==> config.mk <==
export PLATFORM = ihp-sg13g2
export DESIGN_NAME = flow_table
export DESIGN_NICKNAME = d
export VERILOG_FILES = /design/src/rtl/dataplane_pkg.sv /design/src/rtl/flow_hash.sv /design/src/rtl/flow_table.sv
export SDC_FILE = /design/constraint.sdc
export NUM_CORES = 2
export LEC_CHECK = 0
export ABC_CLOCK_PERIOD_IN_PS = 2770
export BUFFER_PORTS_ARGS = -buffer_cell sg13g2_buf_2
export CORE_MARGIN = 20
export CORE_UTILIZATION = 60
export DETAILED_ROUTE_END_ITERATION = 10
export PLACE_DENSITY = 0.88
export SLEW_MARGIN = 20
export SYNTH_ARGS = -nofsm -noshare
export SYNTH_HDL_FRONTEND = slang
export SYNTH_SLANG_ARGS = --single-unit
==> constraint.sdc <==
create_clock -name clk -period 2.77 [get_ports clk]
set_clock_uncertainty 0.15 [all_clocks]
set_input_delay 0.1385 -clock clk [delete_from_list [all_inputs] [get_ports clk]]
set_output_delay 0.1385 -clock clk [all_outputs]
set_load 0.01 [all_outputs]
==> src/rtl/dataplane_pkg.sv <==
// Shared types and constants for the packet dataplane blocks
// (flow_key_gen -> flow_table).
package dataplane_pkg;

  localparam int FLOW_KEY_W = 96;
  localparam int FLOW_CNT_W = 32;

  // One logical table entry as seen by software.
  typedef struct packed {
    logic                  valid;
    logic [FLOW_KEY_W-1:0] key;
    logic [FLOW_CNT_W-1:0] pkt_cnt;
    logic [FLOW_CNT_W-1:0] byte_cnt;
  } flow_entry_t;

  typedef enum logic [1:0] {
    IDLE   = 2'd0,
    LOOKUP = 2'd1,
    UPDATE = 2'd2,
    CLEAR  = 2'd3
  } ft_state_e;

  // CSR read selectors
  localparam logic [1:0] RD_SEL_PKT   = 2'd0;
  localparam logic [1:0] RD_SEL_BYTE  = 2'd1;
  localparam logic [1:0] RD_SEL_VALID = 2'd2;
  localparam logic [1:0] RD_SEL_KEY   = 2'd3;

endpackage

==> src/rtl/flow_hash.sv <==
// Combinational XOR-fold hash: the key is zero-extended to a whole number of
// IDX_W slices and all slices are XORed together to form the table index.
module flow_hash #(
  parameter int KEY_W = 96,
  parameter int IDX_W = 4
) (
  input  logic [KEY_W-1:0] i_key,
  output logic [IDX_W-1:0] o_idx
);

  localparam int NSLICE = (KEY_W + IDX_W - 1) / IDX_W;
  localparam int PAD_W  = NSLICE * IDX_W;

  logic [PAD_W-1:0] w_pad;

  assign w_pad = PAD_W'(i_key);

  // Fold every IDX_W-wide slice of the padded key into one index.
  always_comb begin
    o_idx = '0;
    for (int s = 0; s < NSLICE; s++) begin
      o_idx = o_idx ^ w_pad[s*IDX_W +: IDX_W];
    end
  end

endmodule

==> src/rtl/flow_table.sv <==
// Direct-mapped per-flow packet/byte statistics table. Each accepted key walks
// IDLE -> LOOKUP -> UPDATE; a clear request empties the table in one CLEAR
// cycle. Counters saturate. A CSR read port runs independently of the FSM.
module flow_table
  import dataplane_pkg::*;
#(
  parameter  int DEPTH = 16,
  parameter  int KEY_W = FLOW_KEY_W,
  parameter  int CNT_W = 32,
  localparam int IDX_W = $clog2(DEPTH)
) (
  input  logic             clk,
  input  logic             rst_n,
  input  logic             key_valid,
  input  logic [KEY_W-1:0] flow_key,
  input  logic [15:0]      pkt_bytes,
  output logic             key_ready,
  input  logic             clr,
  output logic             res_valid,
  output logic             res_hit,
  output logic             res_evict,
  output logic [IDX_W-1:0] res_idx,
  output logic [CNT_W-1:0] evict_cnt,
  input  logic             rd_en,
  input  logic [IDX_W-1:0] rd_idx,
  input  logic [1:0]       rd_sel,
  output logic [31:0]      rd_data,
  output logic             rd_done
);

  localparam int SUM_W = ((CNT_W > 16) ? CNT_W : 16) + 1;

  // Saturating increment: an all-ones counter stays all-ones.
  function automatic logic [CNT_W-1:0] sat_inc(input logic [CNT_W-1:0] v);
    return (&v) ? v : v + CNT_W'(1);
  endfunction

  // Saturating add of a zero-extended byte count.
  function automatic logic [CNT_W-1:0] sat_add(input logic [CNT_W-1:0] v,
                                               input logic [15:0]      b);
    logic [SUM_W-1:0] s;
    s = SUM_W'(v) + SUM_W'(b);
    if (s > SUM_W'({CNT_W{1'b1}})) return '1;
    return s[CNT_W-1:0];
  endfunction

  // Fit a counter onto the 32-bit CSR bus (truncate or zero-extend).
  function automatic logic [31:0] fit32(input logic [CNT_W-1:0] v);
    logic [CNT_W+31:0] t;
    t = {32'b0, v};
    return t[31:0];
  endfunction

  ft_state_e        r_state;
  logic             r_clr_pend;
  logic [DEPTH-1:0] r_valid;
  logic [CNT_W-1:0] r_evict_cnt;

  logic [KEY_W-1:0] r_key;
  logic [15:0]      r_bytes;
  logic [IDX_W-1:0] r_idx;
  logic             r_hit;
  logic             r_evict;
  logic [CNT_W-1:0] r_old_pkt;
  logic [CNT_W-1:0] r_old_byte;

  logic [KEY_W-1:0] r_key_mem  [DEPTH];
  logic [CNT_W-1:0] r_pkt_mem  [DEPTH];
  logic [CNT_W-1:0] r_byte_mem [DEPTH];

  logic [31:0]      r_rd_data;
  logic             r_rd_done;

  logic [IDX_W-1:0] w_hash_idx;
  logic             w_accept;

  flow_hash #(
    .KEY_W (KEY_W),
    .IDX_W (IDX_W)
  ) u_hash (
    .i_key (flow_key),
    .o_idx (w_hash_idx)
  );

  // A clear request in IDLE takes priority and discards any offered key.
  assign w_accept = (r_state == IDLE) && key_valid && !clr;

  // Control FSM: state, pending clear, valid bits and eviction counter.
  always_ff @(posedge clk or negedge rst_n) begin
    if (!rst_n) begin
      r_state     <= IDLE;
      r_clr_pend  <= 1'b0;
      r_valid     <= '0;
      r_evict_cnt <= '0;
    end else begin
      case (r_state)
        IDLE: begin
          if (clr)            r_state <= CLEAR;
          else if (key_valid) r_state <= LOOKUP;
        end
        LOOKUP: begin
          if (clr) r_clr_pend <= 1'b1;
          r_state <= UPDATE;
        end
        UPDATE: begin
          r_valid[r_idx] <= 1'b1;
          if (r_evict) r_evict_cnt <= sat_inc(r_evict_cnt);
          r_state    <= (r_clr_pend || clr) ? CLEAR : IDLE;
          r_clr_pend <= 1'b0;
        end
        CLEAR: begin
          r_valid     <= '0;
          r_evict_cnt <= '0;
          r_state     <= IDLE;
        end
        default: r_state <= IDLE;
      endcase
    end
  end

  // Datapath: capture the key on accept, snapshot the entry during LOOKUP.
  always_ff @(posedge clk) begin
    if (w_accept) begin
      r_key   <= flow_key;
      r_bytes <= pkt_bytes;
      r_idx   <= w_hash_idx;
    end
    if (r_state == LOOKUP) begin
      r_hit      <= r_valid[r_idx] && (r_key_mem[r_idx] == r_key);
      r_evict    <= r_valid[r_idx] && (r_key_mem[r_idx] != r_key);
      r_old_pkt  <= r_pkt_mem[r_idx];
      r_old_byte <= r_byte_mem[r_idx];
    end
  end

  // Table storage write in UPDATE: accumulate on hit, install otherwise.
  always_ff @(posedge clk) begin
    if (r_state == UPDATE) begin
      if (r_hit) begin
        r_pkt_mem[r_idx]  <= sat_inc(r_old_pkt);
        r_byte_mem[r_idx] <= sat_add(r_old_byte, r_bytes);
      end else begin
        r_key_mem[r_idx]  <= r_key;
        r_pkt_mem[r_idx]  <= CNT_W'(1);
        r_byte_mem[r_idx] <= sat_add('0, r_bytes);
      end
    end
  end

  // CSR read port: samples storage before any same-edge write.
  always_ff @(posedge clk or negedge rst_n) begin
    if (!rst_n) begin
      r_rd_data <= '0;
      r_rd_done <= 1'b0;
    end else begin
      r_rd_done <= rd_en;
      if (rd_en) begin
        case (rd_sel)
          RD_SEL_PKT:   r_rd_data <= fit32(r_pkt_mem[rd_idx]);
          RD_SEL_BYTE:  r_rd_data <= fit32(r_byte_mem[rd_idx]);
          RD_SEL_VALID: r_rd_data <= {31'b0, r_valid[rd_idx] && (r_state != CLEAR)};
          default:      r_rd_data <= r_key_mem[rd_idx][31:0];
        endcase
      end
    end
  end

  assign key_ready = (r_state == IDLE);
  assign res_valid = (r_state == UPDATE);
  assign res_hit   = res_valid && r_hit;
  assign res_evict = res_valid && r_evict;
  assign res_idx   = res_valid ? r_idx : '0;
  assign evict_cnt = r_evict_cnt;
  assign rd_data   = r_rd_data;
  assign rd_done   = r_rd_done;

endmodule
==> results summary <==
The via density per instance is 7.526. Summed over all instances, the cell type with the most area after synthesis is sg13g2_dfrbpq_1. The data arrival time of the critical path is 3320 ps.

Sorting the synthesized cells by area gives the leading types as sg13g2_dfrbpq_1, sg13g2_mux4_1, sg13g2_mux2_1. The number of placement rows is 174. Along the worst hold path, the cell count comes to 4. The switching portion of total power is 24.39%. The total power draw is 157.1 mW. The type of the setup path with the least slack is reg -> reg. In the post-route analysis, the smallest setup slack over all paths is -339.0 ps. The final-report hold violation count is 0. The tree is rooted in a sg13g2_buf_16. The register bit total from synthesis came out at 2,830. The cell area after synthesis came out at 262,000 sq um. The post-synthesis sequential area ratio is 52.92%. Once placement finished, the instance area stood at 285,400 sq um. The synthesized instance count came out at 10,100. The Yosys warning count is 1. The total overflow left after global routing is 0. Entering global routing, the biggest net connects 17 pins. The worst endpoint required time came out at 2980 ps.

Hold timing on the final database bottoms out at a slack of 135.2 ps. The total number of vias came out at 106,800. The tapcell count came out at 0.

The worst slack after detailed placement came out at -702.5 ps. Setup violations remaining at the end of the flow were counted as 2. The full die area came out at 491,100 sq um. The wire length after detailed routing is 662.4 mm. Routability-driven placement finished with a final weighted congestion of 0.5068. Port buffering added 195 buffers. The clock transition at the registers of the reported paths is 30 ps. The startpoint class of the critical path is a register. The share of synthesized area in the top cell type comes to 52.92%. The combined global-route utilization of all metal layers came out at 16.00%.

The via count of the first global-routing pass is 101,900. Synthesis instantiated 43 different standard cells from the library. The die is 700.8 um tall. The min-delay analysis places its worst path in the category in -> reg. The analysis attributes to cell leakage a power of 10,460 nW. The initial core utilization is 60.30%. The register area is 138,600 sq um. The post-detailed-placement half-perimeter wirelength is 440.6 mm.

The area of the multi-input gates came out at 109,500 sq um. In this run the worst path has a maximum fanout of 8. Cells with a size suffix above 1 make up 8.827% of the layout.

For this run, the top clock speed supported by timing is 321.6 MHz. In this run the mean area of a mapped cell was 25.94 sq um. In this run the deepest clock path goes through 4 buffers. The minimum period implied by the final worst setup slack came out at 3109 ps.

The max-fanout violation count is 1. The post-route clock period utilization is 112.2%. The flow ran to the end, but the final reports show violations. The residual DRC count is 0. CTS built an H-tree with a depth of 6. Buffers inserted during clock tree synthesis total 435. The initial antenna violation count is 6. The measured slew at the worst slew-check pin is 646.5 ps. TritonCTS built the clock tree. 196 I/O pins were placed. Setup repair after global routing could not meet its margin everywhere.

The share of total power dissipated in combinational logic is 26.3%. The Metal4 track demand over resource in global routing is 2.496%. The checks that failed: fanout limit, setup timing. The part of the power in registers is 49.7%. The final number of max-transition violations is 0.

The floorplan core area came out at 434,400 sq um. The initial DRC count came out at 10,550. At the later pin of the worst-skew pair, clock insertion delay measures 500 ps. For this run, global-route usage on Metal3 was measured as 22.19%. The worst setup path is captured at a register.

The die is 700.8 um wide. The global-route wire length before repair is 909.3 mm. The layer flagged by global routing as most heavily used is Metal2.

The worst slew margin relative to its limit came out at 74.22%. The worst register-to-register path has a depth of 14. The Metal2 track demand over resource in global routing is 41.17%. The peak supply drop is 13,080 uV.

The design area came out at 310,600 sq um. Per report_power, the clock group accounts for 24.0% of the total. The fill cell total of the finished layout came out at 15,330. The number of maximum-capacitance violations is 0. In the synthesized netlist the dominant register cell turns out to be sg13g2_dfrbpq_1. The detailed-route wire length per cell is 46.69 um. The net switching power came out at 38.32 mW.

The post-route antenna net violation count came out at 0. Relative to the synthesized area, the layout overhead comes to 18.55%. Dividing total power by cell area gives a power density of 505.9 nW/um^2. For this design, the sink count on the clock tree is 2,830. The internal portion of the total power is 118.8 mW. The number of iterations in the first detailed-routing pass is 5.

The net count of the finished layout is 14,280.
timing repair:
action,4_1_cts,5_1_grt
pin swaps,18,15
setup endpoints to repair,2,273
hold buffers,191,15
gates resized for setup,59,9
setup buffers,3,17
hold endpoints to repair,160,15
worst max-delay path, cell delays in order (launching register included):
cell,delay (ps)
sg13g2_dfrbpq_1,250
sg13g2_buf_8,140
sg13g2_buf_8,100
sg13g2_buf_1,250
sg13g2_mux4_1,200
sg13g2_mux2_1,130
sg13g2_mux2_1,130
sg13g2_xnor2_1,170
sg13g2_nand4_1,330
sg13g2_buf_1,180
sg13g2_nor4_2,170
sg13g2_nand4_1,250
sg13g2_nor3_2,240
sg13g2_buf_4,170
sg13g2_a21o_1,100
registers in the layout, indices dropped and copies added, names as in the netlist, named ones only:
| name | flops |
|---|---|
| evict_cnt | 32 |
| r_byte_mem | 512 |
| r_bytes | 16 |
| r_clr_pend | 1 |
| r_evict | 1 |
| r_hit | 1 |
| r_idx | 4 |
| r_key | 96 |
| r_key_mem | 1536 |
| r_old_byte | 32 |
| r_old_pkt | 32 |
| r_pkt_mem | 512 |
| r_state | 2 |
| r_valid | 16 |
| rd_data | 32 |
| rd_done | 1 |
cells in the final DEF, fill, tap and decap left out, types with 3 or more instances in the layout:
master / n
sg13g2_or2_1: 13
sg13g2_nand2b_1: 23
sg13g2_buf_4: 124
sg13g2_nand2_2: 4
sg13g2_inv_1: 48
sg13g2_buf_16: 471
sg13g2_nor2_2: 4
sg13g2_o21ai_1: 889
sg13g2_buf_1: 1178
sg13g2_and4_1: 15
sg13g2_dfrbpq_1: 2827
sg13g2_nand2_1: 894
sg13g2_xor2_1: 40
sg13g2_mux4_1: 1273
sg13g2_a21o_1: 47
sg13g2_a22oi_1: 41
sg13g2_dlygate4sd3_1: 206
sg13g2_buf_2: 509
sg13g2_a21oi_1: 85
sg13g2_nor4_1: 31
sg13g2_buf_8: 105
sg13g2_or3_1: 4
sg13g2_dfrbpq_2: 3
sg13g2_nor3_1: 45
sg13g2_and3_1: 8
sg13g2_antennanp: 3
sg13g2_nor3_2: 11
sg13g2_nor2_1: 108
sg13g2_and2_1: 65
sg13g2_tiehi: 2746
sg13g2_nand4_1: 52
sg13g2_xnor2_1: 209
sg13g2_nor4_2: 11
sg13g2_nor2b_1: 25
sg13g2_mux2_1: 1979
sg13g2_nand3_1: 51
sg13g2_a221oi_1: 27
cells by family after synthesis:
| group | synth area share (%) |
|---|---|
| other cells | 0.002771 |
| buf+inv | 5.283 |
| flops | 52.92 |
| mux | 32.24 |
| xor+xnor | 1.380 |
| compound gates | 3.932 |
| simple gates | 4.239 |
metrics by stage:
stage                     utilization, %  TNS [ps]  std cells
after CTS                          71.38    -138.9      14150
after global routing               71.49     -6677      14180
after global placement             65.70     -1460      13490
after detailed placement           65.70     -1354      13490
final                              71.49    -618.3      14190
after floorplan                        -         0      12840
worst paths after layout:
path / slack, ps / from / endpoint
setup / recovery: -340 / register / r_hit$_DFFE_PP_
min in group asynchronous: 200 / rst_n / r_valid[15]$_DFFE_PN0P_
hold / removal: 140 / rd_sel[1] / rd_data[10]$_DFFE_PN0P_
setup reg to reg: -340 / register / r_hit$_DFFE_PP_
hold reg to reg: 150 / r_pkt_mem[6][8]$_DFFE_PP_ / r_pkt_mem[6][8]$_DFFE_PP_
max in group asynchronous: 1490 / rst_n / rd_data[16]$_DFFE_PN0P_
layout make-up:
type	count	area share [%]
Multi-Input combinational cell	5965	35.27
Clock inverter	2	0.003505
Tie cell	2746	6.417
Inverter	47	0.08296
Clock buffer	465	6.792
Sequential cell	2830	44.64
Timing Repair Buffer	2128	6.788
Antenna cell	3	0.005258
metal layers:
metal | wire length [um] | vias up
Metal5 | 1851 | -
Metal2 | 335600 | 52860
Metal1 | - | 46390
Metal4 | 72260 | 127
Metal3 | 252700 | 7385
cell usage after synthesis, types with 46 or more instances:
library cell,number
sg13g2_a21o_1,47
sg13g2_a21oi_1,85
sg13g2_and2_1,65
sg13g2_buf_1,681
sg13g2_buf_2,292
sg13g2_buf_4,140
sg13g2_buf_8,107
sg13g2_dfrbpq_1,2830
sg13g2_inv_1,46
sg13g2_mux2_1,1979
sg13g2_mux4_1,1273
sg13g2_nand2_1,896
sg13g2_nand3_1,51
sg13g2_nand4_1,52
sg13g2_nor2_1,108
sg13g2_nor3_1,47
sg13g2_o21ai_1,889
sg13g2_xnor2_1,209
power by group through the flow:
stage               Sequential, mW  Clock (mW)  Combinational (mW)
floorplan                     74.3           0                31.0
global placement              76.8           0                37.4
detailed placement            77.4           0                38.4
CTS                           77.2        36.8                39.6
global route                  78.7        38.7                42.9
finish                        78.1        37.7                41.3
Note: power is estimated with default switching activity, not from simulation.
